## config.mk

```make
export PLATFORM = asap7
export DESIGN_NAME = field_burst_mux
export DESIGN_NICKNAME = d
export VERILOG_FILES = /design/src/rtl/field_burst_pkg.sv /design/src/rtl/field_select.sv /design/src/rtl/field_burst_mux.sv
export SDC_FILE = /design/constraint.sdc
export NUM_CORES = 1
export LEC_CHECK = 0
export ABC_AREA = 1
export BUFFER_PORTS_ARGS = -buffer_cell BUFx3_ASAP7_75t_R
export CORE_MARGIN = 0.75
export CORE_UTILIZATION = 40
export CORNER = BC
export DETAILED_ROUTE_END_ITERATION = 16
export PLACE_DENSITY = 0.61
export SETUP_SLACK_MARGIN = 10.0
export SLEW_MARGIN = 30
export SYNTH_ARGS = -nofsm -noshare
export SYNTH_HDL_FRONTEND = slang
export SYNTH_HIERARCHICAL = 1
export SYNTH_MINIMUM_KEEP_SIZE = 0
export SYNTH_SLANG_ARGS = --single-unit
```

## constraint.sdc

```tcl
# times in ps, capacitances in fF
create_clock -name i_clk -period 370 [get_ports i_clk]
set_input_delay 37 -clock i_clk [delete_from_list [all_inputs] [get_ports i_clk]]
set_output_delay 37 -clock i_clk [all_outputs]
set_load 5 [all_outputs]
```

## src/rtl/field_burst_pkg.sv

```systemverilog
// Shared types and helpers for the field burst multiplexer.
// Holds the FSM state encoding and the index wrap helper used by the burst counter.
package field_burst_pkg;

    typedef enum logic {
        ST_IDLE  = 1'b0,
        ST_BURST = 1'b1
    } burst_state_e;

    // Advances an index by one and wraps to zero after num-1, for any num.
    function automatic logic [31:0] wrap_inc(input logic [31:0] idx, input logic [31:0] num);
        return ((idx + 32'd1) >= num) ? 32'd0 : (idx + 32'd1);
    endfunction

endpackage

```

## src/rtl/field_select.sv

```systemverilog
// Combinational field extractor: returns field i_idx of a packed word.
// Indices beyond the last field return zero.
module field_select
    import field_burst_pkg::*;
#(
    parameter int FIELD_W    = 3,
    parameter int NUM_FIELDS = 4,
    parameter int SEL_W      = 2
) (
    input  logic [FIELD_W*NUM_FIELDS-1:0] i_word,
    input  logic [SEL_W-1:0]              i_idx,
    output logic [FIELD_W-1:0]            o_field
);

    always_comb begin
        o_field = '0;
        for (int k = 0; k < NUM_FIELDS; k++) begin
            if (i_idx == SEL_W'(k)) begin
                o_field = i_word[k*FIELD_W +: FIELD_W];
            end
        end
    end

endmodule

```

## src/rtl/field_burst_mux.sv

```systemverilog
// Captures a packed word on request and streams a wrapping run of its fields
// out one beat per downstream handshake, with flush and async reset abort.
module field_burst_mux
    import field_burst_pkg::*;
#(
    parameter int  FIELD_W    = 3,
    parameter int  NUM_FIELDS = 4,
    localparam int SEL_W      = $clog2(NUM_FIELDS)
) (
    input  logic                          i_clk,
    input  logic                          i_rst_n,
    input  logic                          i_valid,
    output logic                          o_ready,
    input  logic [FIELD_W*NUM_FIELDS-1:0] i_data,
    input  logic [SEL_W-1:0]              i_sel,
    input  logic [SEL_W-1:0]              i_len,
    input  logic                          i_flush,
    output logic                          o_valid,
    input  logic                          i_ready,
    output logic [FIELD_W-1:0]            o_data,
    output logic [SEL_W-1:0]              o_idx,
    output logic                          o_last
);

    burst_state_e                  state_q, state_d;
    logic [SEL_W-1:0]              idx_q, idx_d;
    logic [SEL_W-1:0]              rem_q, rem_d;
    logic [FIELD_W*NUM_FIELDS-1:0] cap_q, cap_d;
    logic [FIELD_W-1:0]            out_q, out_d;

    logic                          accept;
    logic                          xfer;
    logic [SEL_W-1:0]              start_idx;
    logic [SEL_W-1:0]              start_len;
    logic [SEL_W-1:0]              idx_next;
    logic [FIELD_W*NUM_FIELDS-1:0] sel_word;
    logic [SEL_W-1:0]              sel_idx;
    logic [FIELD_W-1:0]            sel_field;

    assign accept    = (state_q == ST_IDLE) && i_valid;
    assign xfer      = (state_q == ST_BURST) && i_ready;
    assign start_idx = (32'(i_sel) >= 32'(NUM_FIELDS)) ? '0 : i_sel;
    assign start_len = (32'(i_len) >= 32'(NUM_FIELDS)) ? SEL_W'(NUM_FIELDS - 1) : i_len;
    assign idx_next  = SEL_W'(wrap_inc(32'(idx_q), 32'(NUM_FIELDS)));

    // The single selector serves both the accept cycle (live word) and later beats (captured word).
    assign sel_word  = accept ? i_data : cap_q;
    assign sel_idx   = accept ? start_idx : idx_next;

    field_select #(
        .FIELD_W    (FIELD_W),
        .NUM_FIELDS (NUM_FIELDS),
        .SEL_W      (SEL_W)
    ) u_field_select (
        .i_word  (sel_word),
        .i_idx   (sel_idx),
        .o_field (sel_field)
    );

    always_comb begin
        state_d = state_q;
        idx_d   = idx_q;
        rem_d   = rem_q;
        cap_d   = cap_q;
        out_d   = out_q;
        if (state_q == ST_IDLE) begin
            if (accept) begin
                cap_d   = i_data;
                idx_d   = start_idx;
                rem_d   = start_len;
                out_d   = sel_field;
                state_d = ST_BURST;
            end
        end else begin
            if (xfer) begin
                if (rem_q == '0) begin
                    state_d = ST_IDLE;
                end else begin
                    idx_d = idx_next;
                    rem_d = rem_q - SEL_W'(1);
                    out_d = sel_field;
                end
            end
            // A beat handshaken together with flush still counts as delivered.
            if (i_flush) begin
                state_d = ST_IDLE;
            end
        end
    end

    always_ff @(posedge i_clk or negedge i_rst_n) begin
        if (!i_rst_n) begin
            state_q <= ST_IDLE;
            idx_q   <= '0;
            rem_q   <= '0;
            cap_q   <= '0;
            out_q   <= '0;
        end else begin
            state_q <= state_d;
            idx_q   <= idx_d;
            rem_q   <= rem_d;
            cap_q   <= cap_d;
            out_q   <= out_d;
        end
    end

    assign o_ready = (state_q == ST_IDLE);
    assign o_valid = (state_q == ST_BURST);
    assign o_data  = out_q;
    assign o_idx   = idx_q;
    assign o_last  = (state_q == ST_BURST) && (rem_q == '0);

endmodule

```

## asap7_excerpts/config.mk

```make
# Excerpt of asap7/config.mk
# A value set with ?= is a default, which the design's own settings replace.
export DONT_USE_CELLS          = *x1p*_ASAP7* *xp*_ASAP7*
export DONT_USE_CELLS          += SDF* ICG*
export IO_PLACER_H             ?= M4
export IO_PLACER_V             ?= M5
export MIN_ROUTING_LAYER       ?= M2
export MIN_CLK_ROUTING_LAYER   ?= M4
export MAX_ROUTING_LAYER       ?= M7
```

## asap7_excerpts/tech.lef

```lef
# Excerpt of asap7/lef/asap7_tech_1x_201209.lef
LAYER M1
  TYPE ROUTING ;
  DIRECTION VERTICAL ;
  PITCH 0.036 ;
  WIDTH 0.018 ;
END M1
LAYER M2
  TYPE ROUTING ;
  DIRECTION HORIZONTAL ;
  WIDTH 0.018 ;
  PITCH 0.045 0.036 ;
END M2
LAYER M3
  TYPE ROUTING ;
  DIRECTION VERTICAL ;
  PITCH 0.036 ;
  WIDTH 0.018 ;
END M3
LAYER M4
  TYPE ROUTING ;
  DIRECTION HORIZONTAL ;
  PITCH 0.048 ;
  WIDTH 0.024 ;
END M4
LAYER M5
  TYPE ROUTING ;
  DIRECTION VERTICAL ;
  PITCH 0.048 ;
  WIDTH 0.024 ;
END M5
LAYER M6
  TYPE ROUTING ;
  DIRECTION HORIZONTAL ;
  PITCH 0.064 ;
  WIDTH 0.032 ;
END M6
LAYER M7
  TYPE ROUTING ;
  DIRECTION VERTICAL ;
  PITCH 0.064 ;
  WIDTH 0.032 ;
  TYPE ROUTING ;
  DIRECTION VERTICAL ;
END M7
# Excerpt of asap7/lef/asap7sc7p5t_28_R_1x_220121a.lef
SITE asap7sc7p5t
  CLASS CORE ;
  SIZE 0.054 BY 0.270 ;
END asap7sc7p5t
```

## asap7_excerpts/setRC.tcl

```tcl
# Excerpt of asap7/setRC.tcl
# Resistance in kohm and capacitance in fF, per um of wire. Final timing uses extracted values instead.
set_layer_rc -layer M2 -resistance 4.62311E-02 -capacitance 1.84542E-01
set_layer_rc -layer M3 -resistance 3.63251E-02 -capacitance 1.53955E-01
set_layer_rc -layer M4 -resistance 2.03083E-02 -capacitance 1.89434E-01
set_layer_rc -layer M5 -resistance 1.93005E-02 -capacitance 1.71593E-01
set_layer_rc -layer M6 -resistance 1.18619E-02 -capacitance 1.76146E-01
set_layer_rc -layer M7 -resistance 1.25311E-02 -capacitance 1.47030E-01
set_wire_rc -signal -resistance 3.23151E-02 -capacitance 1.73323E-01
set_wire_rc -clock -resistance 5.13971E-02 -capacitance 1.44549E-01
```

## asap7_excerpts/cells.lib

```liberty
/* An excerpt, not the whole library; the values are those that the flow read. It holds, for a
   selection of cell families, the type with the most instances after synthesis of the first run. It
   also covers part of the worst setup path after layout of the first run. Delay tables are given
   for some arcs of that path. Further tables are examples, with their first few index points only.
   Units and nominal conditions, the same in each file, are given once. Other cells, attributes and
   tables are omitted. */
/* asap7/lib/NLDM/asap7sc7p5t_AO_RVT_FF_nldm_211120.lib.gz */
library (asap7sc7p5t_AO_RVT_FF_nldm_211120) {
  delay_model : table_lookup;
  capacitive_load_unit (1,ff);
  leakage_power_unit : "1pW";
  time_unit : "1ps";
  voltage_unit : "1V";
  nom_temperature : 0;
  nom_voltage : 0.77;
  operating_conditions (PVT_0P77V_0C) {
    process : 1;
    temperature : 0;
    voltage : 0.77;
  }
  cell (AO21x1_ASAP7_75t_R) {
    area : 0.08748;
    leakage_power () {
      value : 82.0151;
    }
    pin (Y) {
      direction : output;
      function : "(A1 * A2) + (B)";
    }
    pin (A1) {
      direction : input;
      capacitance : 0.620008;
    }
    pin (A2) {
      direction : input;
      capacitance : 0.634173;
    }
    pin (B) {
      direction : input;
      capacitance : 0.634463;
    }
  }
}
/* asap7/lib/NLDM/asap7sc7p5t_SIMPLE_RVT_FF_nldm_211120.lib.gz */
library (asap7sc7p5t_SIMPLE_RVT_FF_nldm_250407) {
  lu_table_template (delay_template_7x7) {
    variable_1 : input_net_transition;
    variable_2 : total_output_net_capacitance;
  }
  cell (AND2x2_ASAP7_75t_R) {
    area : 0.08748;
    pin (Y) {
      direction : output;
      function : "(A * B)";
      timing () {
        related_pin : "A";
        timing_sense : positive_unate;
        timing_type : combinational;
        cell_fall (delay_template_7x7) {
          index_1 ("5, 10, 20, 40, 80, 160, 320");
          index_2 ("1.44, 2.88, 5.76, 11.52, 23.04, 46.08, 92.16");
          values ( \
            "14.7889, 17.0451, 20.8803, 27.86, 41.3652, 68.1907, 121.715", \
            "16.4898, 18.7461, 22.5859, 29.5735, 43.0813, 69.8785, 123.438", \
            "19.8157, 22.0731, 25.917, 32.9184, 46.4411, 73.2667, 126.787", \
            "25.0816, 27.4386, 31.3662, 38.4146, 51.9648, 78.7589, 132.277", \
            "32.54, 35.0937, 39.1746, 46.3279, 59.9448, 86.7175, 140.217", \
            "43.3031, 46.1448, 50.5439, 57.8752, 71.442, 98.2539, 151.8", \
            "59.4116, 62.6412, 67.507, 75.2738, 89.032, 115.719, 169.205" \
          );
        }
      }
    }
    pin (A) {
      direction : input;
      capacitance : 0.565527;
    }
    pin (B) {
      direction : input;
      capacitance : 0.577011;
    }
  }
  cell (NOR2x1_ASAP7_75t_R) {
    area : 0.08748;
    cell_leakage_power : 45.8729;
    leakage_power () {
      value : 45.8729;
    }
    pin (Y) {
      direction : output;
      function : "(!A * !B)";
      timing () {
        related_pin : "B";
        timing_sense : negative_unate;
        timing_type : combinational;
        cell_rise (delay_template_7x7) {
          index_1 ("5, 10, 20, 40, 80, 160, 320");
          index_2 ("0.72, 1.44, 2.88, 5.76, 11.52, 23.04, 46.08");
          values ( \
            "5.97304, 7.93538, 11.7201, 19.1487, 33.8854, 63.3077, 122.093", \
            "7.35075, 9.4301, 13.2457, 20.7021, 35.4657, 64.9064, 123.721", \
            "9.11875, 11.9025, 16.3684, 23.8618, 38.6546, 68.128, 126.977", \
            "11.4874, 15.1058, 20.9371, 30.0901, 45.1159, 74.5354, 133.43", \
            "14.5919, 19.3293, 27.0275, 39.0425, 57.5385, 87.6138, 146.398", \
            "18.7822, 24.9336, 34.8863, 50.7146, 75.1764, 112.421, 172.605", \
            "24.3169, 32.3296, 45.2711, 65.9873, 98.0907, 147.468, 222.148" \
          );
        }
      }
    }
    pin (A) {
      direction : input;
      capacitance : 1.08944;
    }
    pin (B) {
      direction : input;
      capacitance : 1.10419;
    }
  }
}
/* asap7/lib/NLDM/asap7sc7p5t_SEQ_RVT_FF_nldm_220123.lib */
library (asap7sc7p5t_SEQ_RVT_FF_nldm_220123) {
  power_lut_template (passive_power_template_7x1) {
    variable_1 : input_transition_time;
  }
  cell (DFFASRHQNx1_ASAP7_75t_R) {
    area : 0.37908;
    leakage_power () {
      value : 190.671;
    }
    pin (QN) {
      direction : output;
      function : "IQN";
    }
    pin (CLK) {
      direction : input;
      capacitance : 0.503152;
      internal_power () {
        when : "(!D * !RESETN * !SETN * !QN)";
        rise_power (passive_power_template_7x1) {
          index_1 ("5, 10, 20");
          values ( \
            "0.3345, 0.32966, 0.324972" \
          );
        }
      }
    }
    pin (D) {
      direction : input;
      capacitance : 0.623429;
    }
    pin (RESETN) {
      direction : input;
      capacitance : 0.802909;
    }
    pin (SETN) {
      direction : input;
      capacitance : 1.16446;
    }
    ff (IQN,IQNN) {
      clear : "!SETN";
      clocked_on : "CLK";
      next_state : "!D";
      preset : "!RESETN";
    }
  }
}
```

Word level (Yosys, flattened, before mapping):

Cells that the tools add are included.

* latch bits: 0
* ROM bits: 0
* word-level logic and storage cells: 45
* memories kept: 0
* input bits: 21
* RAM bits: 0
* register bits after elaboration: 20

* shift-type cells: 0
* $add $sub $neg: 2
* $mul: 0
* mux-type cells: 24
* divide/modulo/power cells: 0
* reduce and logical (&&, ||, !) cells: 7
* order comparisons: 1
* bitwise logic cells: 1
* equal/unequal tests: 5

Operators with widths (count)
* 3-bit 2-to-1 mux: 8
* 2-bit 2-to-1 mux: 10
* 12-bit 2-to-1 mux: 1
* 1-bit 2-to-1 mux: 5
* 2-bit equality test (second input constant): 2
* 2-bit logical NOT: 2
* 2-bit by 1-bit adder with 3-bit output (second input constant): 1
* 3-bit greater-or-equal comparator (second input constant): 1
* 1-bit logical AND: 3
* 3-bit AND reduction: 1
* 2-bit by 1-bit equality test with 1-bit output (second input constant): 1
* 2-bit by 1-bit != test with 1-bit output (second input constant): 1
* 2-bit != test (second input constant): 1
* 2-bit nonzero test: 1
* 2-bit by 1-bit subtractor with 2-bit output (second input constant): 1
* 1-bit inverter: 1

Logic depth before layout (Yosys ltp):

Gate-level depths: netlist of the first run.

* depth in word-level cells: 12
* gate-level depth with buffers: 11
* depth with buffers taken out: 9

By module:

Netlist of the first run, hierarchy kept.

Modules (own cells, without submodules)
* field_burst_mux: cells an instance 109, times used 1, area each 15.790 um^2, sequential area each 7.582 um^2
* field_select: cells an instance 36, times used 1, area each 3.630 um^2, sequential area each 0.000 um^2

Worst setup path before layout of the first run:

No wires, ideal clock.

* path kind: register -> register
* start point: reg state_q, in the netlist o_valid
* end point: reg out_q[0], in the netlist o_data[0]
* slack: 141.4 ps
* arrival: 213.3 ps
* required time: 354.7 ps
* cell stages (with the launch flop): 12
* library setup time: 15.3 ps
* path through: DFFASRHQNx1 BUFx4f AND2x2 AO22x1 BUFx12f INVx5 NAND2x2 NOR2x1 NOR2x1 NAND2x2 NAND2x1 OAI21x1

* longest elaborated chain between the ends: 11
* elaborated cells on any way between the ends: 21

Ends and longest elaborated chain
* start: declaration: RTL line field_burst_mux.sv:25 `burst_state_e state_q, state_d;`
* start signal: assignment: RTL line field_burst_mux.sv:99 `state_q <= state_d;`
* 1-bit inverter (*): RTL line field_burst_mux.sv:40 `assign accept = (state_q == ST_IDLE) && i_valid;`
* 1-bit logical AND (*): RTL line field_burst_mux.sv:40
* 2-bit 2-to-1 mux (*): RTL line field_burst_mux.sv:48 `assign sel_idx = accept ? start_idx : idx_next;`
* named net sel_idx[1]: RTL line field_burst_mux.sv:37 `logic [SEL_W-1:0] sel_idx;`
* 2-bit logical NOT: RTL line field_select.sv:18 `if (i_idx == SEL_W'(k)) begin`
* 3-bit 2-to-1 mux (3 in series): RTL line field_select.sv:18
* 3-bit 2-to-1 mux (*): RTL line field_select.sv:18
* 3-bit 2-to-1 mux: RTL line field_burst_mux.sv:76 `if (rem_q == '0) begin`
* 3-bit 2-to-1 mux: RTL line field_burst_mux.sv:75 `if (xfer) begin`
* 3-bit 2-to-1 mux (*): RTL line field_burst_mux.sv:66 `if (state_q == ST_IDLE) begin`
* named net out_d[0]: RTL line field_burst_mux.sv:29 `logic [FIELD_W-1:0] out_q, out_d;`
* end signal: assignment: RTL line field_burst_mux.sv:103 `out_q <= out_d;`
* end: declaration: RTL line field_burst_mux.sv:29

Mark *: on every way through the listed nets, which the timed path passes. The rest lies on a longest branch. The select of a mux whose other input is x is not followed.
A chain may end at the register's enable or synchronous reset.

Worst setup path in the final report of the first run:

* start point: reg state_q, in the netlist o_valid
* end point: reg out_q[1], in the netlist o_data[1]

Same word-level chain as after synthesis.

Use of the excerpt's cells after synthesis of the first run:

Cells by type
* AO21x1: count 26, total area 2.274 um^2
* NOR2x1: count 26, total area 2.274 um^2
* DFFASRHQNx1: count 20, total area 7.582 um^2
* AND2x2: count 2, total area 0.175 um^2
* other types (19): count 71, total area 7.115 um^2
* all cells: count 145, total area 19.421 um^2

Slew, load and delay along the final worst setup path of the first run:

With extracted wires. A load is pins plus wire; the timer also models wire resistance, so a delay can differ from the table's value at that load.

* path kind: register -> register
* clock arrival at the launching flip-flop: 33.2 ps

Arc by arc
* DFFASRHQNx1: arc CLK to QN, edges rise to fall, wire delay to the input 0.0 ps, input transition 24.4 ps, output load 15.05 fF, cell delay 84.4 ps
* AND2x2: arc A to Y, edges fall to fall, wire delay to the input 2.5 ps, input transition 89.0 ps, output load 1.90 fF, cell delay 34.5 ps
* AO22x1: arc A2 to Y, edges fall to fall, wire delay to the input 0.1 ps, input transition 11.0 ps, output load 11.70 fF, cell delay 46.0 ps
* INVx5: arc A to Y, edges fall to rise, wire delay to the input 0.8 ps, input transition 64.1 ps, output load 2.33 fF, cell delay 11.6 ps
* NAND2x2: arc B to Y, edges rise to fall, wire delay to the input 0.2 ps, input transition 14.0 ps, output load 3.80 fF, cell delay 9.9 ps
* NOR2x1: arc B to Y, edges fall to rise, wire delay to the input 0.2 ps, input transition 20.0 ps, output load 1.23 fF, cell delay 11.0 ps
* NOR2x1: arc B to Y, edges rise to fall, wire delay to the input 0.2 ps, input transition 14.0 ps, output load 2.08 fF, cell delay 11.7 ps
* NAND2x2: arc A to Y, edges fall to rise, wire delay to the input 0.1 ps, input transition 17.0 ps, output load 1.24 fF, cell delay 11.0 ps
* NAND2x1: arc A to Y, edges rise to fall, wire delay to the input 0.1 ps, input transition 11.3 ps, output load 1.49 fF, cell delay 8.4 ps
* OAI21x1: arc B to Y, edges fall to rise, wire delay to the input 0.1 ps, input transition 17.5 ps, output load 0.78 fF, cell delay 7.2 ps

* arrival: 273.5 ps
* required time: 393.0 ps
* slack: 119.6 ps

==> results of run 1 <==
-- metal layers --
| layer | up-vias | share of wire (%) | global-route usage [%] | wire length (um) |
|---|---|---|---|---|
| M1 | 521 | - | - | - |
| M2 | 655 | 39 | 12.7 | 119 |
| M3 | 63 | 45 | 11.0 | 138 |
| M4 | 21 | 8.2 | 2.04 | 25 |
| M5 | 0 | 6.9 | 2.97 | 21 |
| M6 | 0 | 0 | 0 | 0 |
| M7 | - | 0 | 0 | 0 |
-- power breakdown --
part,switching [mW],internal [mW],leakage [nW],total (mW)
registers,0.0235,0.113,2.28,0.136
logic,0.153,0.109,8.41,0.263
clock network,0.0242,0.0111,0.130,0.0354
-- layout by cell type, fill, tap and decap left out, types with 4 or more instances in the layout --
cell,n
BUFx3_ASAP7_75t_R,28
NOR2x1_ASAP7_75t_R,26
AO21x1_ASAP7_75t_R,26
DFFASRHQNx1_ASAP7_75t_R,20
TIEHIx1_ASAP7_75t_R,20
INVx1_ASAP7_75t_R,18
NAND2x1_ASAP7_75t_R,11
OAI21x1_ASAP7_75t_R,9
NAND2x2_ASAP7_75t_R,6
AND3x1_ASAP7_75t_R,4
-- how the worst max path moves through the flow --
stage,to,slack [ps],cells after the start
after floorplan,o_data[0],141,11
after global placement,o_data[0],126,9
after global routing,o_data[1],111,9
after detailed placement,o_data[1],122,9
final,o_data[1],120,9
after CTS,o_data[1],120,9
-- per-stage QoR --
step / std cells / hold WS [ps] / util, %
after global routing: 238 / 3.12 / 49.8
after global placement: 235 / 38.3 / 49.3
after floorplan: 164 / 20.1 / -
after CTS: 238 / 3.78 / 49.8
after detailed placement: 235 / 38.2 / 49.3
final: 238 / 3.26 / 49.8
-- cells in the mapped netlist, drive strengths merged --
master / number / area [sq um]
BUF: 7 / 1.17
XOR2: 1 / 0.160
TIEHI: 1 / 0.0437
OAI21: 9 / 1.05
XNOR2: 1 / 0.160
AND2: 3 / 0.321
NAND2: 17 / 1.84
AO22: 1 / 0.131
INV: 21 / 1.04
NOR2: 26 / 2.27
AND3: 4 / 0.350
DFFASRHQN: 20 / 7.58
AOI21: 3 / 0.350
NOR3: 3 / 0.481
OA21: 2 / 0.204
AO21: 26 / 2.27
-- sequential cells by signal, indices dropped and copies added, names as in the netlist --
name,count
o_idx,2
o_valid,1
o_data,3
rem_q,2
cap_q,12
-- layout make-up --
class | instances | area, sq um
inverter | 21 | 1.04
multi-input combinational | 96 | 9.59
clock buffer | 3 | 0.219
fill | 268 | 23.4
tie | 20 | 0.875
tap | 50 | 1.46
timing repair buffer | 28 | 2.45
sequential | 20 | 7.58
-- worst register-to-register path: stages (launching register included) --
cell,delay (ps)
DFFASRHQNx1_ASAP7_75t_R,84
AND2x2_ASAP7_75t_R,37
AO22x1_ASAP7_75t_R,46
INVx5_ASAP7_75t_R,12
NAND2x2_ASAP7_75t_R,10
NOR2x1_ASAP7_75t_R,11
NOR2x1_ASAP7_75t_R,12
NAND2x2_ASAP7_75t_R,11
NAND2x1_ASAP7_75t_R,9
OAI21x1_ASAP7_75t_R,7
-- logic make-up after synthesis --
| logic type | count (synthesis) |
|---|---|
| AOI/OAI and AO/OA | 41 |
| buffers and inverters | 28 |
| xor gates and xnor gates | 2 |
| DFF | 20 |
| other | 1 |
| and+or+nand+nor | 53 |
==> implementation parameters, run 1 <==
Parameter                              Value

Run status
  Status ... complete, no violations

Layout
  Post-route design area ... 23.2 sq um
  Number of antenna diodes ... 0
  Final layout net count ... 211
  Area Overhead vs Synth ... 19.5%
  Layout cell share with drive strength beyond 1 ... 25.0%

Place
  DP Area ... 23.0 sq um
  # port buffers ... 28
  Half-perimeter wire length of the detailed placement result ... 246 um
  Worst setup timing slack at the placement stage ... 122 ps
  Placer congestion estimate ... 0.492

Setup path
  FF-to-FF Start ... o_valid
  Kind of end point of the critical path ... register
  Startpoint types ... register
  Worst path required time ... 393 ps
  Arrival time of data at the critical path endpoint ... 273 ps
  Buffering stage count on the worst path with inverters included ... 1
  Logic depth of the worst register-to-register path ... 9
  First element of the critical path ... o_valid
  Reg2reg setup slack ... 120 ps
  Critical path start-end classification ... register to register
  Endpoint of the worst-slack reg-to-reg timing path ... o_data[1]
  Cells along the critical path ... AND2x2, AO22x1, INVx5, NAND2x2, NOR2x1, NOR2x1, NAND2x2, NAND2x1, OAI21x1
  Maximum net fanout on the critical path ... 14
  Worst path max stage delay ... 84 ps
  Family with the most delay on the worst path ... simple AND/OR/NAND/NOR gates
  Worst-path cell with the longest stage delay ... DFFASRHQNx1_ASAP7_75t_R

Synthesis
  Post-synthesis share of cell area spent on full adders, half adders and majority gates ... 0%
  Distinct cell type count after synthesis ... 23
  Cell area after synthesis ... 19.4 sq um
  Simple-Gate Fraction of Synth Area ... 27.1%
  Dominant combinational cell family by area after synthesis ... simple AND/OR/NAND/NOR gates
  Average instance area after synthesis ... 0.134 sq um
  Yosys warnings ... 33
  Xor and xnor fraction of the mapped netlist area ... 1.65%
  Post-Synthesis Cells ... 145
  Sequential fraction of the synthesis area ... 39.0%
  Compound-cell area share of the yosys netlist ... 20.6%
  Seq cells post-synth ... 20

Power
  IR Drop Worst-Case VDD ... 0.00386 V
  Reported leakage power ... 10.8 nW
  PD cells ... 18700 nW/um^2
  Total power of the final layout ... 435 uW

Detailed routing
  Via density per instance ... 5.29
  Via total after detailed routing ... 1260
  Post-DR wirelength/cell ... 1.28 um
  Number of DRC markers after the initial detailed-route iteration ... 20
  DR DRC count ... 0
  Number of nets with antenna violations after routing ... 0
  Final Routed Wirelength ... 304 um
  First-pass iteration count of the detailed router ... 2

STA
  Fmax ... 3990 MHz
  Headroom to the max-slew limit ... 68.6%
  Hold Violations, Final ... 0
  Final setup TNS ... 0 ps
  Final-report setup violation count ... 0
  Post-layout minimum cycle time ... 250 ps
  RSZ-0062 raised after global routing ... no
  Final Max Slew Viols ... 0
  Setup Skew ... 2.33 ps
  Setup WS post-layout ... 120 ps
  Slew at the pin closest to its max-slew limit ... 101 ps
  Post-route clock period utilization ... 67.7%

Global route
  Overall global routing resource usage ... 5.84%
  Wire length of the first global-routing pass ... 515 um
  Largest net degree at the start of global routing ... 38
  Global route total overflow ... 0
  Vias in the first global route ... 1270

Clocking
  CTS tree ... built
  Number of gates resized after cts ... 0
  Number of setup buffers added after CTS ... 0
  Clock buffers created by TritonCTS ... 3
  H-tree levels ... 1
  CTS Hold Bufs ... 0
  Clock latency on the worst-skew pair ... 33 ps
  Clock Tree Root ... BUFx2_ASAP7_75t_R
  Clock transition at path regs ... 24 ps
  Clock tree buffer depth ... 2
  Number of sinks handled by clock tree synthesis ... 20

Floorplan
  Initial Util ... 41.6%
  Die Area ... 71.7 sq um
  Top Ports ... 29
  Area of the core ... 46.7 sq um
  Vert. Die Dim ... 8.47 um
  Die X-Extent ... 8.47 um
  Cell Rows ... 25

Worst hold path
  Hold crit path type ... input pin to async pin

Run
  Maximum Capacitance Violations ... 0
(Power assumes the default switching activity.)
==> run 2: changes to the inputs <==
--- a/config.mk
+++ b/config.mk
@@ -11,7 +11,7 @@
 export CORE_UTILIZATION = 40
 export CORNER = BC
 export DETAILED_ROUTE_END_ITERATION = 16
-export PLACE_DENSITY = 0.61
+export PLACE_DENSITY = 0.63
 export SETUP_SLACK_MARGIN = 10.0
 export SLEW_MARGIN = 30
 export SYNTH_ARGS = -nofsm -noshare
==> constraint.sdc (replaced) <==
# times in ps, capacitances in fF
create_clock -name i_clk -period 220 [get_ports i_clk]
set_input_delay 22 -clock i_clk [delete_from_list [all_inputs] [get_ports i_clk]]
set_output_delay 22 -clock i_clk [all_outputs]
set_load 5 [all_outputs]
==> run 2 against run 1 <==
Fmax up 27%. Clock power up 70%. Non-clock buffer count up 20. Critical path depth up 2. Clock skew about the same. Die area unchanged. Critical path type unchanged. Power up 74%. Via count up 6.7%.
==> implementation parameters, run 2 (same netlist as run 1, synthesis figures left out) <==
Parameter                              Value

Layout
  Area Overhead vs Synth ... 28.0%
  Layout Utilization ... 53.3% (+3.5 points)
  Most common library cell in the layout ignoring fill and taps ... BUFx3_ASAP7_75t_R
  Cell Count, Final, Fillers Out ... 258 (+8.4%)
  Commonest cells after routing, fill and taps aside ... 31 x BUFx3_ASAP7_75t_R, 26 x NOR2x1_ASAP7_75t_R, 26 x AO21x1_ASAP7_75t_R
  Layout cell share with drive strength beyond 1 ... 32.7% (+7.7 points)
  Number of antenna diodes ... 0 (unchanged)
  Final layout net count ... 231 (+9.5%)
  Register with the most flip-flops ... cap_q
  Post-route design area ... 24.9 sq um (+7.1%)
  Max FFs per register ... 12 (unchanged)

Global route
  Global route total overflow ... 0 (unchanged)
  Vias in the first global route ... 1383 (+8.9%)
  Largest net degree at the start of global routing ... 38 (unchanged)
  Wire length of the first global-routing pass ... 570 um (+11%)
  Overall global routing resource usage ... 6.34% (+0.50 points)

Power
  IR Drop Worst-Case VDD ... 0.00512 V (+32%)
  Net load switching power ... 347 uW (+72%)
  Reported leakage power ... 12.0 nW (+11%)
  Part of the power in the clock network ... 8.0% (about the same)
  PD cells ... 30300 nW/um^2 (+62%)
  Fraction of power spent switching nets ... 46.0% (-0.33 points)
  Combinational share of power ... 62.5% (+2.0 points)
  Total power of the final layout ... 754 uW (+74%)
  Proportion of power drawn by flip-flops and latches ... 29.5% (-1.8 points)
  P_int ... 407 uW (+75%)

Detailed routing
  Final Routed Wirelength ... 328 um (+7.9%)
  Via total after detailed routing ... 1345 (+6.7%)
  Post-DR wirelength/cell ... 1.27 um (-0.47%)
  Via density per instance ... 5.21 (-1.5%)
  DR DRC count ... 0 (unchanged)
  Number of DRC markers after the initial detailed-route iteration ... 18 (-10%)
  Number of nets with antenna violations after routing ... 0 (unchanged)
  First-pass iteration count of the detailed router ... 2 (unchanged)

STA
  RSZ-0062 raised after global routing ... no
  Final-report setup violation count ... 0 (unchanged)
  Final Max Slew Viols ... 0 (unchanged)
  Post-layout minimum cycle time ... 198 ps (-52.8 ps)
  Headroom to the max-slew limit ... 77.6% (+9.0 points)
  Post-route clock period utilization ... 89.8% (+22 points)
  Hold Violations, Final ... 0 (unchanged)
  Final setup TNS ... 0 ps (unchanged)
  Setup WS post-layout ... 22.4 ps (-97.2 ps)
  Setup Skew ... 2.32 ps (-0.00856 ps)
  Worst Hold Margin ... 3.02 ps (-0.248 ps)
  Slew at the pin closest to its max-slew limit ... 71.8 ps (-28.8 ps)
  Fmax ... 5060 MHz (+27%)

Setup path
  Arrival time of data at the critical path endpoint ... 221 ps (-53 ps)
  First element of the critical path ... o_valid
  Kind of end point of the critical path ... register
  Maximum net fanout on the critical path ... 8 (-6)
  Critical path start-end classification ... register to register
  Startpoint types ... register
  Worst path required time ... 243 ps (-150 ps)
  FF-to-FF Start ... o_valid

Floorplan
  Die Area ... 71.7 sq um (unchanged)
  Top Ports ... 29 (unchanged)
  Die X-Extent ... 8.47 um (unchanged)
  Initial Util ... 41.6% (unchanged)
  Cell Rows ... 25 (unchanged)
  Area of the core ... 46.7 sq um (unchanged)
  Vert. Die Dim ... 8.47 um (unchanged)

Place
  Placer congestion estimate ... 0.503 (+2.3%)
  Post-placement cell count ... 237 (+0.85%)
  # port buffers ... 28 (unchanged)
  Worst setup timing slack at the placement stage ... 19.6 ps (-102 ps)
  Half-perimeter wire length of the detailed placement result ... 253 um (+2.8%)
  DP Area ... 23.3 sq um (+1.3%)

Clocking
  CTS tree ... built
  Number of sinks handled by clock tree synthesis ... 20 (unchanged)
  Clock latency on the worst-skew pair ... 34 ps (about the same)
  Clock Tree Root ... BUFx2_ASAP7_75t_R
  Clock transition at path regs ... 25 ps (about the same)
  H-tree levels ... 1 (unchanged)
  Clock tree buffer depth ... 2 (unchanged)
  Number of gates resized after cts ... 0 (unchanged)
  Clock buffers created by TritonCTS ... 3 (unchanged)

Run status
  Status ... complete, no violations

Run
  Maximum Capacitance Violations ... 0 (unchanged)

Worst hold path
  Hold crit path type ... input pin to async pin
run 2: timing repair:
item / 4_1_cts / 5_1_grt
hold buffers: 15 / 1
endpoints found under the setup margin: 0 / 3
setup buffers: 0 / 2
hold endpoints to repair: 32 / 1
run 2: power by group through the flow:
| stage | sequential (mW) | combinational (mW) | clock [mW] |
|---|---|---|---|
| 3_5_place_dp | 0.227 | 0.463 | 0 |
| 4_1_cts | 0.222 | 0.470 | 0.0625 |
| 2_1_floorplan | 0.228 | 0.431 | 0 |
| 3_3_place_gp | 0.226 | 0.457 | 0 |
| 6_report | 0.222 | 0.472 | 0.0603 |
| 5_1_grt | 0.225 | 0.496 | 0.0654 |
run 2: path summary, 6_finish.rpt:
check,endpoint,slack [ps],cells after the start
setup / recovery,o_data[2],22,11
hold / removal,cap_q[8],3,3
setup reg to reg,o_data[2],22,11
hold reg to reg,o_data[1],38,1
max in group asynchronous,o_idx[1],176,4
min in group i_clk,o_valid,5,3
run 2: layer usage:
| layer | GRT usage (%) | vias up | routed length (um) |
|---|---|---|---|
| M1 | - | 561 | - |
| M2 | 13.6 | 722 | 125 |
| M3 | 13.5 | 43 | 166 |
| M4 | 1.44 | 19 | 19 |
| M5 | 2.08 | 0 | 16 |
| M6 | 0 | 0 | 0 |
| M7 | 0 | - | 0 |
run 2: worst max-delay path: stages (launching register included):
cell                     delay, ps
DFFASRHQNx1_ASAP7_75t_R         50
BUFx6f_ASAP7_75t_R              19
AND3x1_ASAP7_75t_R              12
AO21x1_ASAP7_75t_R              15
BUFx3_ASAP7_75t_R               21
INVx4_ASAP7_75t_R                8
NAND2x2_ASAP7_75t_R              9
NOR2x1_ASAP7_75t_R              11
NOR2x1_ASAP7_75t_R              12
NAND2x2_ASAP7_75t_R             11
NAND2x1_ASAP7_75t_R              8
OAI21x1_ASAP7_75t_R              7
run 2: final cells by class:
type | instances | area, sq um
tap | 50 | 1.46
inverter | 21 | 1.04
sequential | 20 | 7.58
tie | 20 | 0.875
clock buffer | 3 | 0.219
fill | 250 | 21.8
multi-input combinational | 96 | 9.67
timing repair buffer | 48 | 4.02
